<file path="config.mk">
export PLATFORM = ihp-sg13g2
export DESIGN_NAME = spi_master_gen
export DESIGN_NICKNAME = d
export VERILOG_FILES = /design/src/rtl/spi_master_gen.sv
export SDC_FILE = /design/constraint.sdc
export NUM_CORES = 1
export LEC_CHECK = 0
export BUFFER_PORTS_ARGS = -buffer_cell sg13g2_buf_2
export CORE_ASPECT_RATIO = 1.5
export CORE_MARGIN = 25
export CORE_UTILIZATION = 54
export CTS_BUF_LIST = sg13g2_buf_16
export CTS_CLUSTER_SIZE = 6
export DETAILED_ROUTE_END_ITERATION = 12
export GPL_TIMING_DRIVEN = 1
export HOLD_SLACK_MARGIN = 0.05
export PLACE_DENSITY_LB_ADDON = 0.12
export SYNTH_ARGS = -nofsm -noshare
export SYNTH_HDL_FRONTEND = slang
export SYNTH_SLANG_ARGS = --single-unit
</file>
<file path="constraint.sdc">
create_clock -name clk -period 2 [get_ports clk]
set_input_delay 0.3 -clock clk [delete_from_list [all_inputs] [get_ports clk]]
set_output_delay 0.3 -clock clk [all_outputs]
set_load 0.01 [all_outputs]
</file>
<file path="src/rtl/spi_master_gen.sv">
// SPI master with TX/RX word FIFOs, chip-select framing, gapless bursts and an RX overflow flag.
// Bus ack/err one cycle after a request; wr refused while TX full, received words dropped when RX full.

// Word FIFO; pop and push in the same cycle both take effect, even when full.
// Read data is the combinational head; full/empty come straight from the pointers.
module spi_fifo #(
    parameter int W     = 8,
    parameter int DEPTH = 16
) (
    input  logic         clk,
    input  logic         rst,
    input  logic         push,
    input  logic [W-1:0] din,
    input  logic         pop,
    output logic [W-1:0] dout,
    output logic         full,
    output logic         empty
);
    localparam int AW = $clog2(DEPTH);

    logic [W-1:0] mem [DEPTH];
    logic [AW:0]  wp, rp;
    logic         do_pop, do_push;

    assign empty   = wp == rp;
    assign full    = (wp[AW] != rp[AW]) && (wp[AW-1:0] == rp[AW-1:0]);
    assign do_pop  = pop && !empty;
    assign do_push = push && (!full || do_pop);
    assign dout    = mem[rp[AW-1:0]];

    always_ff @(posedge clk) begin
        if (rst) begin
            wp <= '0;
            rp <= '0;
        end else begin
            if (do_push) wp <= wp + 1'b1;
            if (do_pop)  rp <= rp + 1'b1;
        end
    end

    always_ff @(posedge clk) begin
        if (do_push) mem[wp[AW-1:0]] <= din;
    end
endmodule

// SPI master: bus requests answered next cycle; pins registered, SCK half-period = div+1 clocks.
// TX words queue until the FSM frames them; RX words pushed at end of word, dropped (rx_ovf) when full.
module spi_master_gen #(
    parameter int  DW    = 8,
    parameter int  NSS   = 4,
    parameter int  DIVW  = 8,
    parameter int  DEPTH = 16,
    localparam int SW    = (NSS > 1) ? $clog2(NSS) : 1,
    localparam int CW    = 3 + DIVW + SW
) (
    input  logic           clk,
    input  logic           rst,
    input  logic           cfg_wr,
    input  logic [CW-1:0]  cfg_din,
    input  logic           wr,
    input  logic [DW+2:0]  wr_din,
    input  logic           rd,
    output logic [DW-1:0]  rd_data,
    output logic           ack,
    output logic           err,
    output logic           busy,
    output logic           tx_full,
    output logic           rx_empty,
    output logic           rx_ovf,
    output logic           spi_sck,
    output logic           spi_mosi,
    output logic [NSS-1:0] spi_ss_n,
    input  logic           spi_miso
);
    localparam int BW = $clog2(DW);
    localparam logic [BW-1:0] LAST = BW'(DW - 1);

    typedef enum logic [2:0] {IDLE, LEAD, SHIFT, GAP, TRAIL} state_t;

    state_t          state;
    logic            cpha, cpol, lsb;
    logic [DIVW-1:0] div, cnt;
    logic [SW-1:0]   cs_sel;
    logic [DW-1:0]   tx_sh, rx_sh, rx_in, rx_head;
    logic [BW-1:0]   bc;
    logic            ph, cur_stop, cur_rx_en;
    logic [NSS-1:0]  sel_n;

    logic [DW+2:0]   tx_head;
    logic            tx_empty, tx_push, tx_pop, rx_full, rx_push, rx_pop;
    logic            cfg_ok, tick, idle_ready, idle_pop, eow, next_pop, sample, load;

    function automatic logic head_bit(input logic [DW-1:0] d, input logic lsb_f);
        return lsb_f ? d[0] : d[DW-1];
    endfunction

    function automatic logic [DW-1:0] advance(input logic [DW-1:0] d, input logic lsb_f);
        return lsb_f ? (d >> 1) : (d << 1);
    endfunction

    always_comb begin
        sel_n = '1;
        for (int i = 0; i < NSS; i++) begin
            if (cs_sel == SW'(i)) sel_n[i] = 1'b0;
        end
    end

    assign busy       = state != IDLE;
    assign tick       = cnt == div;
    assign idle_ready = cnt >= div;
    assign cfg_ok     = cfg_wr && !busy;
    assign tx_push    = wr && !cfg_wr && !tx_full;
    assign rx_pop     = rd && !cfg_wr && !wr && !rx_empty;

    // IDLE only starts a frame once ss_n has been high for a full half-period.
    assign idle_pop = (state == IDLE) && !tx_empty && !cfg_wr && (!tx_head[DW] || idle_ready);
    assign eow      = (state == SHIFT) && tick && ph && (bc == LAST);
    assign next_pop = !tx_empty && ((eow && !cur_stop) || (state == GAP));
    assign tx_pop   = idle_pop || next_pop;
    assign load     = (idle_pop && tx_head[DW]) || next_pop;

    assign sample  = (state == SHIFT) && tick && (ph == cpha);
    assign rx_in   = lsb ? {spi_miso, rx_sh[DW-1:1]} : {rx_sh[DW-2:0], spi_miso};
    assign rx_push = eow && cur_rx_en;

    spi_fifo #(.W(DW + 3), .DEPTH(DEPTH)) u_tx (
        .clk(clk), .rst(rst), .push(tx_push), .din(wr_din), .pop(tx_pop),
        .dout(tx_head), .full(tx_full), .empty(tx_empty)
    );

    spi_fifo #(.W(DW), .DEPTH(DEPTH)) u_rx (
        .clk(clk), .rst(rst), .push(rx_push), .din(sample ? rx_in : rx_sh), .pop(rx_pop),
        .dout(rx_head), .full(rx_full), .empty(rx_empty)
    );

    always_ff @(posedge clk) begin
        if (rst) begin
            cpha   <= 1'b0;
            cpol   <= 1'b0;
            lsb    <= 1'b0;
            div    <= '0;
            cs_sel <= '0;
        end else if (cfg_ok) begin
            cpha   <= cfg_din[0];
            cpol   <= cfg_din[1];
            lsb    <= cfg_din[2];
            div    <= cfg_din[DIVW+2:3];
            cs_sel <= cfg_din[CW-1:DIVW+3];
        end
    end

    always_ff @(posedge clk) begin
        if (rst) begin
            ack     <= 1'b0;
            err     <= 1'b0;
            rd_data <= '0;
            rx_ovf  <= 1'b0;
        end else begin
            ack <= cfg_ok || tx_push || rx_pop;
            err <= (cfg_wr && busy) || (!cfg_wr && wr && tx_full) ||
                   (!cfg_wr && !wr && rd && rx_empty);
            if (rx_pop) rd_data <= rx_head;
            if (cfg_ok) rx_ovf <= 1'b0;
            else if (rx_push && rx_full && !rx_pop) rx_ovf <= 1'b1;
        end
    end

    always_ff @(posedge clk) begin
        if (rst) begin
            state     <= IDLE;
            cnt       <= '0;
            spi_sck   <= 1'b0;
            spi_mosi  <= 1'b0;
            spi_ss_n  <= '1;
            tx_sh     <= '0;
            rx_sh     <= '0;
            bc        <= '0;
            ph        <= 1'b0;
            cur_stop  <= 1'b0;
            cur_rx_en <= 1'b0;
        end else begin
            case (state)
                IDLE: begin
                    spi_sck  <= cpol;
                    spi_ss_n <= '1;
                    if (!idle_ready) cnt <= cnt + 1'b1;
                    if (idle_pop && tx_head[DW]) begin
                        spi_ss_n <= sel_n;
                        state    <= LEAD;
                        cnt      <= '0;
                    end
                end
                LEAD: begin
                    if (tick) begin
                        state <= SHIFT;
                        cnt   <= '0;
                    end else begin
                        cnt <= cnt + 1'b1;
                    end
                end
                SHIFT: begin
                    if (!tick) begin
                        cnt <= cnt + 1'b1;
                    end else begin
                        cnt     <= '0;
                        spi_sck <= ~spi_sck;
                        ph      <= ~ph;
                        if (sample) rx_sh <= rx_in;
                        // CPHA=0 drives on trailing edges except after the last bit.
                        if ((cpha && !ph) || (!cpha && ph && bc != LAST)) begin
                            spi_mosi <= head_bit(tx_sh, lsb);
                            tx_sh    <= advance(tx_sh, lsb);
                        end
                        if (ph) bc <= bc + 1'b1;
                        if (eow && cur_stop)       state <= TRAIL;
                        else if (eow && tx_empty)  state <= GAP;
                    end
                end
                GAP: begin
                    cnt <= '0;
                    if (next_pop) state <= SHIFT;
                end
                TRAIL: begin
                    if (tick) begin
                        state    <= IDLE;
                        spi_ss_n <= '1;
                        cnt      <= '0;
                    end else begin
                        cnt <= cnt + 1'b1;
                    end
                end
                default: state <= IDLE;
            endcase

            if (load) begin
                cur_stop  <= tx_head[DW+1];
                cur_rx_en <= tx_head[DW+2];
                bc        <= '0;
                ph        <= 1'b0;
                if (cpha) begin
                    tx_sh <= tx_head[DW-1:0];
                end else begin
                    tx_sh    <= advance(tx_head[DW-1:0], lsb);
                    spi_mosi <= head_bit(tx_head[DW-1:0], lsb);
                end
            end
        end
    end
endmodule

</file>
[Yosys cells after proc, flatten, opt, wreduce, memory -nomap -nowiden]
Memories as Yosys holds them, arrays and structs flattened. A register that Yosys moved wholly into a read port is not among the register bits.
Index checks and enable logic that the tools add are counted.
Word-level totals
  bits in registers: 75
  memory bits (writable): 304
  bits of input ports: 30
  output and inout port bits: 20
  word-level logic and storage cells: 178
  memories kept: 2
Cells by class
  add/sub/neg operators: 6
  magnitude comparators: 1
  equal/unequal tests: 24
  multiplexer cells: 43
  bitwise logic cells: 2
  reductions and logical operators: 77
Memories
  u_tx.mem: depth 16, bits a word 11, read ports 1, clocked after memory_dff 1, write ports 1, line 21  | logic [W-1:0] mem [DEPTH];
  u_rx.mem: depth 16, bits a word 8, read ports 1, clocked after memory_dff 1, write ports 1, line 21
Operators with widths (number)
  $mux W8: 12
  $logic_and A1 B1 Y1: 35
  $pmux W8 S3: 1
  $mux W3: 7
  $add A5 B1 Y5 const B: 4
  $mux W1: 16
  $mux W4: 4
  $pmux W3 S5: 1
  $logic_not A1 Y1: 12
  $logic_or A1 B1 Y1: 11
  $eq A5 B5 Y1: 2
  $reduce_bool A2 Y1: 5
  $add A8 B1 Y8 const B: 1
  $eq A4 B4 Y1: 2
  $eq A8 B8 Y1: 1
  $ge A8 B8 Y1: 1
  $ne A2 B2 Y1 const B: 4
  $pmux W4 S2: 1
  $reduce_and A2 Y1: 4
  $eq A3 B2 Y1 const B: 2
  $eq A3 B3 Y1 const B: 2
  $reduce_and A3 Y1: 2
  $reduce_and A6 Y1: 1
  $reduce_bool A3 Y1: 2
  other kinds (16): 20

[Longest topological paths before layout]
Gate-level depths: netlist of the first run.
  depth in word-level cells: 13
  depth in mapped cells: 14

[Cells and area by module]
A second synthesis of the first run with hierarchy kept.
Second synthesis, totals
  cells, all modules: 1582
  area total of the unflattened synthesis: 36079.5 um^2
By module, submodules not included
  spi_fifo at u_tx: instances 1, cells each 623, area an instance 16512.0 um^2
  spi_fifo at u_rx: instances 1, cells each 494, area an instance 12580.4 um^2
  spi_master_gen: instances 1, cells each 465, area an instance 6987.0 um^2

[Least setup slack after synthesis of the first run]
No wires, ideal clock.
  path kind: flip-flop to flip-flop
  start point: register div[3]
  end point: memory u_rx.mem[0][4]
  setup time: 0.122 ns
  arrival time: 1.617 ns
  path slack: 0.262 ns
  stages on the path, launching flop included: 15
  period minus slack after synthesis: 1.738 ns
  cell sequence: dfrbpq_1 buf_8 xnor2_1 nand4_1 buf_1 nor3_1 buf_4 and3_1 buf_8 and2_1 buf_8 mux2_1 buf_8 buf_8 mux2_1
Between the ends
  longest elaborated chain between the ends: 8
  elaborated cells on any way between the ends: 10
  classes of those cells: eq/ne: 1; mux: 3; reduce/logical: 6
RTL lines
  start, declared: line 82  | logic [DIVW-1:0] div, cnt;
  start signal, assigned: line 147  | div <= cfg_din[DIVW+2:3];
  $eq A8 B8 Y1 (*): line 109  | assign tick = cnt == div;
  $logic_and A1 B1 Y1 (*): line 117, 122
  $logic_and A1 B1 Y1 (2 in series): line 117  | assign eow = (state == SHIFT) && tick && ph && (bc == LAST);
  $logic_and A1 B1 Y1: line 124  | assign rx_push = eow && cur_rx_en;
  $logic_and A1 B1 Y1: line 28  | assign do_push = push && (!full || do_pop);
  $mux W1: line 42  | if (do_push) mem[wp[AW-1:0]] <= din;
  $mux W1 (not written as such): line 42
  end, declared: line 21
Every way passes the cells marked *; elsewhere a longest branch is shown, timed or not.

==> metrics.md, run 1 <==
| Metric | Value |
|---|---|
| Die area | 93,600 um^2 |
| Clk pwr share | 0.442 |
| Req. time, crit path | 2180 ps |
| Drt pass-1 iters | 4 |
| Post-synthesis cell type count | between 40 and 50 |
| Critical Path AT | 2080 ps |
| # diodes | 0 |
| Max Root-Sink Buffers | 3 |
| CTS tree | done |
| Peak Freq | 0.528 GHz |
| Leakage Power | 1690 nW |
| Post-synth top area share | 0.545 |
| Core Util, Final | 0.655 |
| Slew @ Worst Pin | 432 ps |
| DR DRC count | 0 |
| Cell Count, Final, Fillers Out | 1,978 |
| Post-synth top cells | 391 x dfrbpq_1, 338 x mux2_1, 94 x mux4_1, 86 x nand2_1, 83 x buf_1 |
| Vias | 11,711 |
| Worst vdd ir | 14.5 mV |
| Largest net degree at the start of global routing | 17 |
| P_sw | 3.60 mW |
| RePlAce Congestion | 0.536 |
| Hold Fails Final Rpt | 0 |
| Row count | 82 |
| Metal4 Use GR | 0.000138 |
| Seq cells post-synth | 391 |
| Final instance area | about 42,000 um^2 |
| Core Area | 64,300 um^2 |
| Tap cells | 0 |
| Reg area | 19,200 um^2 |
| Vias per cell | 5.92 |
| GRT Max-Usage Layer | Metal2 |
| CTS buffer count | 83 |
| Cell area after synthesis | roughly 35,000 um^2 |
| Syn Inst Count | between 1,000 and 1,500 |
| Flop pwr share | 0.501 |
| Die W | roughly 260 um |
| Wire per inst | a little under 30 um |
| Failing checks | fanout limit |
| Nets@finish | 1,994 |
| Startpoint Class | flip-flop |
| FILL cells | 2,865 |
| Logic gate share of total power | 0.057 |
| Initial antenna violation count | 0 |
| Boundary Pins | 50 |
| Hold slack | 165 ps |
| GR Overflow Total | 0 |
| Top post-synthesis cells by area | dfrbpq_1 55%, mux2_1 17%, mux4_1 10%, buf_8 2.1%, nand2_1 1.8% |
| Final number of setup-violating endpoints | 0 |
| Power Total | roughly 22 mW |
| Period utilization | 0.947 |
| Clk Latency, worst-skew pair | 330 ps |
| Hold Path Class | primary input to flip-flop |
| PwrDens | 528 nW/um^2 |
| Slew margin rel. | 0.828 |
| WS Path Type | flip-flop to flip-flop |
| Area growth syn-to-layout | 19.8% |
| Switching Share | 0.162 |
| Share of cells above drive strength 1 | 0.102 |
| Max_cap viols | 0 |
| Minimum clock period | 1890 ps |
| Die height | 362 um |
| Biggest area consumer among synthesized cells | dfrbpq_1 |
| Multi-input gate area | 13,700 um^2 |
| Detailed placement HPWL | 44,600 um |
| # port buffers | 49 |
| Status | finished, violations left |
| Routed WL | roughly 59,000 um |
| Clk_skew | roughly 19 ps |
| Yosys warning total | 1 |
| Internal | about 19 mW |
| Max-fanout violation count | 1 |
| Most common cell in the netlist | dfrbpq_1 |
| ANT nets after route | 0 |
| Main synth FF type | dfrbpq_1 |
| Slew Viols, Final | 0 |
| Sum Neg Setup Slack | 0 ps |
| Setup ws final | ~110 ps |
| Vias in the first global route | 12,553 |
| CP endpoint kind | flip-flop |
| CTS Root Cell | buf_16 |
| Crit Path Max Fanout | 7 |
| Metal2 usage | 0.227 |
| Initial Util | 0.546 |
| Total clock sinks | 391 |
| Total GRT Usage | 0.0837 |
| H-tree depth | 4 |
| DP Area | 37,600 um^2 |
| Metal3 usage | 0.118 |
| First-pass GRT wire length | 90,500 um |
| Drt first-iter violations | between 300 and 400 |
| Placed Instances | approximately 1,900 |
| Place WS | about 27 ps |
| Cts hold-fix bufs | 0 |
| Syn_area_per_cell | 24.2 um^2 |
| CTS clk-pin slew, worst paths | 20 ps |
| Sequential share of the synthesized area | 0.545 |
layer usage:
| metal | up-vias | routed length [um] | part of all wire |
|---|---|---|---|
| Metal1 | 6232 | - | - |
| Metal2 | 5319 | 34900 | 0.59 |
| Metal3 | 160 | 22800 | 0.39 |
| Metal4 | 0 | 1050 | 0.018 |
| Metal5 | - | 0 | 0 |
layout by cell type (no fill, tap or decap), types with 2 or more instances in the layout:
cell type	synthesis	final
a21o_1	3	3
inv_1	28	29
buf_16	2	97
a22oi_1	16	16
o21ai_1	22	22
nand2_2	3	3
nor2b_1	20	20
mux4_1	94	94
a21oi_1	58	58
a221oi_1	5	5
nand2_1	86	86
and3_1	11	10
or3_1	8	8
buf_1	83	129
nor3_1	17	17
nand2b_1	18	18
nand3_1	16	16
xor2_1	12	12
xnor2_1	20	20
buf_2	45	82
nand3b_1	2	2
nor2_1	40	40
mux2_1	338	338
buf_4	17	5
nor4_1	9	9
and2_1	20	19
dfrbpq_1	391	391
tiehi	1	391
nand4_1	12	12
and4_1	4	4
or2_1	6	6
nor2_2	4	4
critical path, cell delays in order, from the launching register on:
cell,delay (ps)
dfrbpq_1,330
buf_2,210
buf_1,270
mux4_1,300
mux2_1,140
mux2_1,160
mux2_1,130
mux2_1,120
nand2_1,50
a21oi_1,60
power by group through the flow:
stage	combinational, mW	sequential, mW	clock, mW
finish	1.27	11.1	9.82
global route	1.40	11.2	10.2
CTS	1.25	11.1	9.89
detailed placement	1.24	11.2	0
global placement	1.22	11.2	0
floorplan	1.06	11.1	0
final timing paths:
check	slack, ps	end	start	depth (start not counted)
max	110	tx_sh[3]	flip-flop	9
min	160	div[6]	cfg_din[9]	3
max reg2reg	110	tx_sh[3]	flip-flop	9
min reg2reg	290	spi_ss_n[2]	spi_ss_n[2]	2
logic make-up after synthesis:
kind of cell              count (synthesis)  synth area share
other                                     1          0.000207
xor gates and xnor gates                 32            0.0132
and+or+nand+nor                         282            0.0717
AOI/OAI and AO/OA                       105            0.0292
muxes                                   432             0.277
buffers and inverters                   207            0.0637
DFF                                     391             0.545
cell type report:
cell class / instances / share of cell area
clock inverter: 2 / 0.000388
inverter: 29 / 0.00380
timing repair buffer: 217 / 0.0422
sequential: 391 / 0.455
multi-input combinational: 851 / 0.326
clock buffer: 97 / 0.105
tie: 391 / 0.0675
state kept, by name (all words and copies together), names as in the netlist, 2 cells and up, named ones only:
signal,count
u_tx.mem,176
u_rx.mem,128
cnt,8
div,8
rd_data,8
rx_sh,8
tx_sh,8
u_rx.rp,5
u_rx.wp,5
u_tx.rp,5
u_tx.wp,5
spi_ss_n,4
bc,3
state,3
cs_sel,2
repair_timing:
action | in CTS | in global routing
endpoints found under the setup margin | 4 | 134
pin swaps | 0 | 2
setup buffers | 0 | 3
gates resized for setup | 1 | 2
No activity file was read; power rests on OpenSTA's default activity.
==> inputs of run 2 (changes only) <==
CTS_BUF_LIST = sg13g2_buf_2   (was sg13g2_buf_16)
==> run 2 against run 1 <==
The flow still finishes with violations (fanout limit). Clock power fell by 69%. First-iteration DRC count is 26% higher. Wire length shrank 0.45%. Global-route usage down 0.061 points. Total power fell by 31%. Setup slack gained 6.7 ps. Non-clock buffer count grew 31. Combinational power increased by 5%. Critical path type unchanged. Critical endpoint unchanged. Largest cell class unchanged.
==> metrics.md, run 2 (synthesis gave the netlist of run 1 again) <==
| Metric | Value |
|---|---|
| Status | finished, violations left |
| Failing checks | fanout limit |
| Startpoint Class | flip-flop |
| Setup ws final | 112 ps (+6.67 ps) |
| Vias | 11,832 (+1.0%) |
| RePlAce Congestion | 0.536 (unchanged) |
| Largest register FFs | 176 (unchanged) |
| CTS clk-pin slew, worst paths | 60 ps (+40 ps) |
| # diodes | 0 (unchanged) |
| Row count | 82 (unchanged) |
| Worst vdd ir | 5.77 mV (-60%) |
| R2R depth | 9 (unchanged) |
| CTS buffer count | 104 (+25%) |
| Leakage Power | 1750 nW (+3.2%) |
| DR WL Metal4 | 1360 um (+30%) |
| Detailed placement HPWL | 44,600 um (unchanged) |
| Max Root-Sink Buffers | 3 (unchanged) |
| Wire per inst | 28.4 um (-4.5%) |
| Req. time, crit path | 2430 ps (+250 ps) |
| Max_cap viols | 0 (unchanged) |
| DP Area | 37,600 um^2 (unchanged) |
| Core Util, Final | 0.613 (-0.0416) |
| Tap cells | 0 (unchanged) |
| Drt first-iter violations | 485 (+26%) |
| Logic gate share of total power | 0.086 (+0.029) |
| Clk pwr share | 0.199 (-0.243) |
| WL Metal2 | 34,400 um (-1.5%) |
| # port buffers | 49 (unchanged) |
| Most frequent CP cell | mux2_1 |
| Hold path cells | 6 (+3) |
| CTS tree | done |
| Internal | 12.7 mW (-32%) |
| Die W | 258 um (unchanged) |
| Slew Viols, Final | 0 (unchanged) |
| Crit Path Max Fanout | 7 (unchanged) |
| ANT nets after route | 0 (unchanged) |
| Peak Freq | 0.530 GHz (+0.35%) |
| GR Overflow Total | 0 (unchanged) |
| Initial Util | 0.546 (unchanged) |
| Hold_sp | rd |
| Max-fanout violation count | 1 (unchanged) |
| Area growth syn-to-layout | 12.2% |
| Place WS | 27.1 ps (unchanged) |
| Hold slack | 214 ps (+49.2 ps) |
| Switching Share | 0.176 (+0.0143) |
| Core Area | 64,300 um^2 (unchanged) |
| WHS Endpoint | rd_data[3] |
| WS Path Type | flip-flop to flip-flop |
| Period utilization | 0.944 (-0.00334) |
| H-tree depth | 4 (unchanged) |
| Flop pwr share | 0.715 (+0.214) |
| DR DRC count | 0 (unchanged) |
| Hold Path Class | primary input to flip-flop |
| Die height | 362 um (unchanged) |
| Top sig layer | Metal5 |
| Die area | 93,600 um^2 (unchanged) |
| Vias in the first global route | 12,714 (+1.3%) |
| Slew @ Worst Pin | 425 ps (-6.43 ps) |
| Vias per cell | 5.74 (-3.0%) |
| Final number of setup-violating endpoints | 0 (unchanged) |
| Critical Path AT | 2320 ps (+240 ps) |
| Initial antenna violation count | 1 (+1) |
| P_sw | 2.72 mW (-24%) |
| Total GRT Usage | 0.0831 (-0.000605) |
| PwrDens | 392 nW/um^2 (-26%) |
| Crit Reg-Reg Endpoint | tx_sh[3] |
| CP endpoint kind | flip-flop |
| First-pass GRT wire length | 90,400 um (-0.17%) |
| Share of cells above drive strength 1 | 0.108 (+0.00559) |
| CP peak stage delay | 330 ps (about the same) |
| Sum Neg Setup Slack | 0 ps (unchanged) |
| Crit path max-delay cell type | dfrbpq_1 |
| Critical-path cell list | buf_2 -> buf_1 -> mux4_1 -> mux2_1 -> mux2_1 -> mux2_1 -> mux2_1 -> nand2_1 -> a21oi_1 |
| Nets@finish | 2,046 (+2.6%) |
| Routed WL | 58,500 um (-0.45%) |
| Hold Fails Final Rpt | 0 (unchanged) |
| Boundary Pins | 50 (unchanged) |
| Reg2reg setup slack | 110 ps (about the same) |
| Total clock sinks | 391 (unchanged) |
| Clk_skew | 36.5 ps (+17.1 ps) |
| Commonest non-fill, non-tap cells in the layout | 391 x dfrbpq_1, 391 x tiehi, 338 x mux2_1 |
| DR WL Metal3 | 22,700 um (-0.23%) |
| Largest net degree at the start of global routing | 17 (unchanged) |
| Drt pass-1 iters | 5 (+1) |
| Final instance area | 39,400 um^2 (-6.4%) |
| Reg area | 19,200 um^2 (unchanged) |
| Minimum clock period | 1890 ps (-6.67 ps) |
| Multi-input gate area | 13,700 um^2 (about the same) |
| FILL cells | 3,147 (+9.8%) |
| CTS Root Cell | buf_2 |
| Clk Latency, worst-skew pair | 570 ps (+240 ps) |
| Slew margin rel. | 0.830 (+0.00257) |
## run 2: cell types whose count changed in the layout (fill, tap and decap cells not counted)
cell           previous run  this run
nor3_2                    1         2
inv_2                     1         2
nor3_1                   17        16
buf_16                   97         0
inv_1                    29        65
nor2_2                    4         5
buf_2                    82       196
nor2_1                   40        39
dlygate4sd3_1             0        29
inv_4                     1         0
buf_4                     5         6
## run 2: stage by stage
step                std cells  power, mW
floorplan                1840       12.2
finish                   2061       15.4
detailed placement       1876       12.5
global route             2061       15.9
CTS                      2056       15.4
global placement         1876       12.4
## run 2: area by class of cell
type	instances	share of cell area
repair buffers	248	0.0577
flip-flops and latches	391	0.486
tie cells	391	0.0720
multi-input cells	851	0.349
clock inverters	38	0.00530
clock buffers	113	0.0260
inverters	29	0.00405
## run 2: worst max path at each step
| stage | to | slack (ps) |
|---|---|---|
| final | tx_sh[3] | 110 |
| after global routing | u_rx.mem[2][4] | -3 |
| after CTS | u_rx.mem[2][4] | -1 |
| after detailed placement | tx_sh[2] | 30 |
| after global placement | spi_mosi | 20 |
| after floorplan | u_rx.mem[0][4] | 260 |
## run 2: layer usage
layer   up-vias  track usage
Metal5        -            0
Metal4        2            0
Metal3      181        0.118
Metal2     5328        0.224
Metal1     6321            -
## run 2: power by group through the flow
stage,sequential (mW),clock (mW),combinational [mW]
after floorplan,11.1,0,1.06
after global placement,11.2,0,1.22
after detailed placement,11.2,0,1.24
after CTS,11.0,3.09,1.28
after global routing,11.0,3.43,1.46
final,11.0,3.07,1.33
## run 2: what timing repair did
action,CTS,global route
endpoints found under the setup margin,5,138
setup buffers,0,5
resized for setup,1,5
endpoints found under the hold margin,52,0
pin swaps,1,3
hold buffers,29,0
## run 2: critical path: cells and delay by family, from the launching register on
family          cells  cell delay, ps
mux                 5             850
buf+inv             2             470
flops               1             330
compound gates      1              60
simple gates        1              50
==> inputs of run 3 (changes only) <==
--- a/config.mk
+++ b/config.mk
@@ -13,4 +13,5 @@
 export CTS_CLUSTER_SIZE = 6
 export DETAILED_ROUTE_END_ITERATION = 12
+export GPL_ROUTABILITY_DRIVEN = 0
 export GPL_TIMING_DRIVEN = 1
 export HOLD_SLACK_MARGIN = 0.05
==> constraint.sdc (replaced) <==
create_clock -name clk -period 1.85 [get_ports clk]
set_input_delay 0.0925 -clock clk [delete_from_list [all_inputs] [get_ports clk]]
set_output_delay 0.0925 -clock clk [all_outputs]
set_load 0.01 [all_outputs]
==> run 3 against run 2 <==
Critical path type unchanged. Clock skew increased by 2.6 ps. Register-to-register slack improved by 20 ps. The flow still finishes with violations (fanout limit). Global-route usage increased by 0.085 points. Highest routed layer unchanged. Critical endpoint is now u_rx.mem[12][0].
==> metrics.md, run 3 (synthesis gave the netlist of run 1 again) <==
| Metric | Value |
|---|---|
| Status | finished, violations left |
| Failing checks | fanout limit |
| Commonest non-fill, non-tap cell in the layout | tiehi |
| Wire per inst | 28.3 um (-0.12%) |
| Core Util, Final | 0.625 (+0.0125) |
| Placed Instances | 1,891 (+0.80%) |
| CTS buffer count | 103 (-0.96%) |
| Largest net degree at the start of global routing | 17 (unchanged) |
| Crit Path Max Fanout | 8 (+1) |
| Detailed placement HPWL | 44,900 um (+0.85%) |
| Drt pass-1 iters | 5 (unchanged) |
| Die W | 258 um (unchanged) |
| Largest register FFs | 176 (unchanged) |
| Die area | 93,600 um^2 (unchanged) |
| Cell Count, Final, Fillers Out | 2,106 (+2.2%) |
| Minimum clock period | 1720 ps (-168 ps) |
| Power Total | 16.7 mW (+8.5%) |
| Clk_skew | 39.1 ps (+2.55 ps) |
| Boundary Pins | 50 (unchanged) |
| ANT nets after route | 0 (unchanged) |
| Routed WL | 59,700 um (+2.1%) |
| Initial Util | 0.546 (unchanged) |
| Slew Viols, Final | 0 (unchanged) |
| Tap cells | 0 (unchanged) |
| PwrDens | 416 nW/um^2 (+6.4%) |
| CP endpoint kind | flip-flop |
| Nets@finish | 2,091 (+2.2%) |
| Hold slack | 159 ps (-55.3 ps) |
| Total GRT Usage | 0.0839 (+0.000852) |
| Core Area | 64,300 um^2 (unchanged) |
| Vias | 11,926 (+0.79%) |
| WS Path Type | flip-flop to flip-flop |
| Sum Neg Setup Slack | 0 ps (unchanged) |
| Vias in the first global route | 12,759 (+0.35%) |
| CTS Root Cell | buf_2 |
| Period utilization | 0.930 (-0.0142) |
| Critical Path AT | 2150 ps (-170 ps) |
| Clk Latency, worst-skew pair | 570 ps (about the same) |
| Leakage Power | 1720 nW (-1.7%) |
| Req. time, crit path | 2280 ps (-150 ps) |
| Share of cells above drive strength 1 | 0.126 (+0.0181) |
| # diodes | 0 (unchanged) |
| Hold Path Class | primary input to flip-flop |
| First-pass GRT wire length | 90,800 um (+0.49%) |
| Initial antenna violation count | 1 (unchanged) |
| Final number of setup-violating endpoints | 0 (unchanged) |
| GR Overflow Total | 0 (unchanged) |
| Worst vdd ir | 7.83 mV (+36%) |
| Max_cap viols | 0 (unchanged) |
| CTS clk-pin slew, worst paths | 70 ps (about the same) |
| Row count | 82 (unchanged) |
| Max Root-Sink Buffers | 3 (unchanged) |
| CTS tree | done |
| # port buffers | 49 (unchanged) |
| Vias per cell | 5.66 (-1.4%) |
| Max-fanout violation count | 1 (unchanged) |
| Die height | 362 um (unchanged) |
| DR DRC count | 0 (unchanged) |
| Commonest non-fill, non-tap cells in the layout | 391 x tiehi, 384 x dfrbpq_1, 334 x mux2_1 |
| Hold Fails Final Rpt | 0 (unchanged) |
| Area growth syn-to-layout | 14.5% |
| RSZ-0062 raised after global routing | true |
| Peak Freq | 0.581 GHz (+9.8%) |
| Total clock sinks | 391 (unchanged) |
| Slew @ Worst Pin | 464 ps (+38.6 ps) |
| Startpoint Class | flip-flop |
| Slew margin rel. | 0.815 (-0.0154) |
| H-tree depth | 4 (unchanged) |
| Drt first-iter violations | 541 (+12%) |
[run 3: changes by cell type in the layout (fill, tap and decap cells not counted), moves of 2 or more]
cell / previous run / this run
inv_1: 65 / 63
buf_1: 129 / 123
dfrbpq_2: 0 / 7
mux2_1: 338 / 334
mux2_2: 0 / 4
nor3_1: 16 / 13
buf_4: 6 / 17
dfrbpq_1: 391 / 384
buf_8: 1 / 7
nor3_2: 2 / 5
dlygate4sd3_1: 29 / 54
buf_2: 196 / 206
[run 3: metal layers]
metal	GRT usage	vias up	routed length (um)
Metal3	0.119	142	23100
Metal1	-	6387	-
Metal4	0.000596	2	838
Metal5	0	-	14
Metal2	0.226	5395	35700
[run 3: final timing paths]
check               from              end  slack, ps  depth (start not counted)
max               div[3]  u_rx.mem[12][0]        130                         10
min           cfg_din[2]              lsb        160                          4
max reg2reg       div[3]  u_rx.mem[12][0]        130                         10
min reg2reg  spi_ss_n[3]      spi_ss_n[3]        300                          2
[run 3: timing repair]
action	in CTS	in global routing
hold buffers	36	18
setup buffers	1	10
hold endpoints to repair	176	24
gates resized for setup	0	28
pin swaps	2	9
setup endpoints to repair	74	165
[run 3: area by class of cell]
cell class | count | area (um^2)
tie | 391 | 2840
clock buffer | 113 | 1030
fill | 3075 | 24100
multi-input combinational | 851 | 13800
sequential | 391 | 19200
clock inverter | 37 | 205
inverter | 29 | 160
timing repair buffer | 294 | 3030
[run 3: power breakdown]
group	switching, mW	internal, mW
combinational	0.754	0.759
clock	2.05	1.25
sequential	0.148	11.8
[run 3: critical path: stages, from the launching register on]
cell and delay, ps:
dfrbpq_2 220, xnor2_1 100, nand4_1 130, buf_2 130, nor4_2 130, buf_2 130, nand3_1 140, nor2_2 150
nand3_1 110, buf_2 180, mux2_1 170
[run 3: through the flow]
step                worst slack [ps]  cell area, um^2
detailed placement             -63.0            37900
global placement               -54.7            37900
floorplan                        112            38000
finish                           130            40200
CTS                             5.48            39700
global route                   -16.2            40200
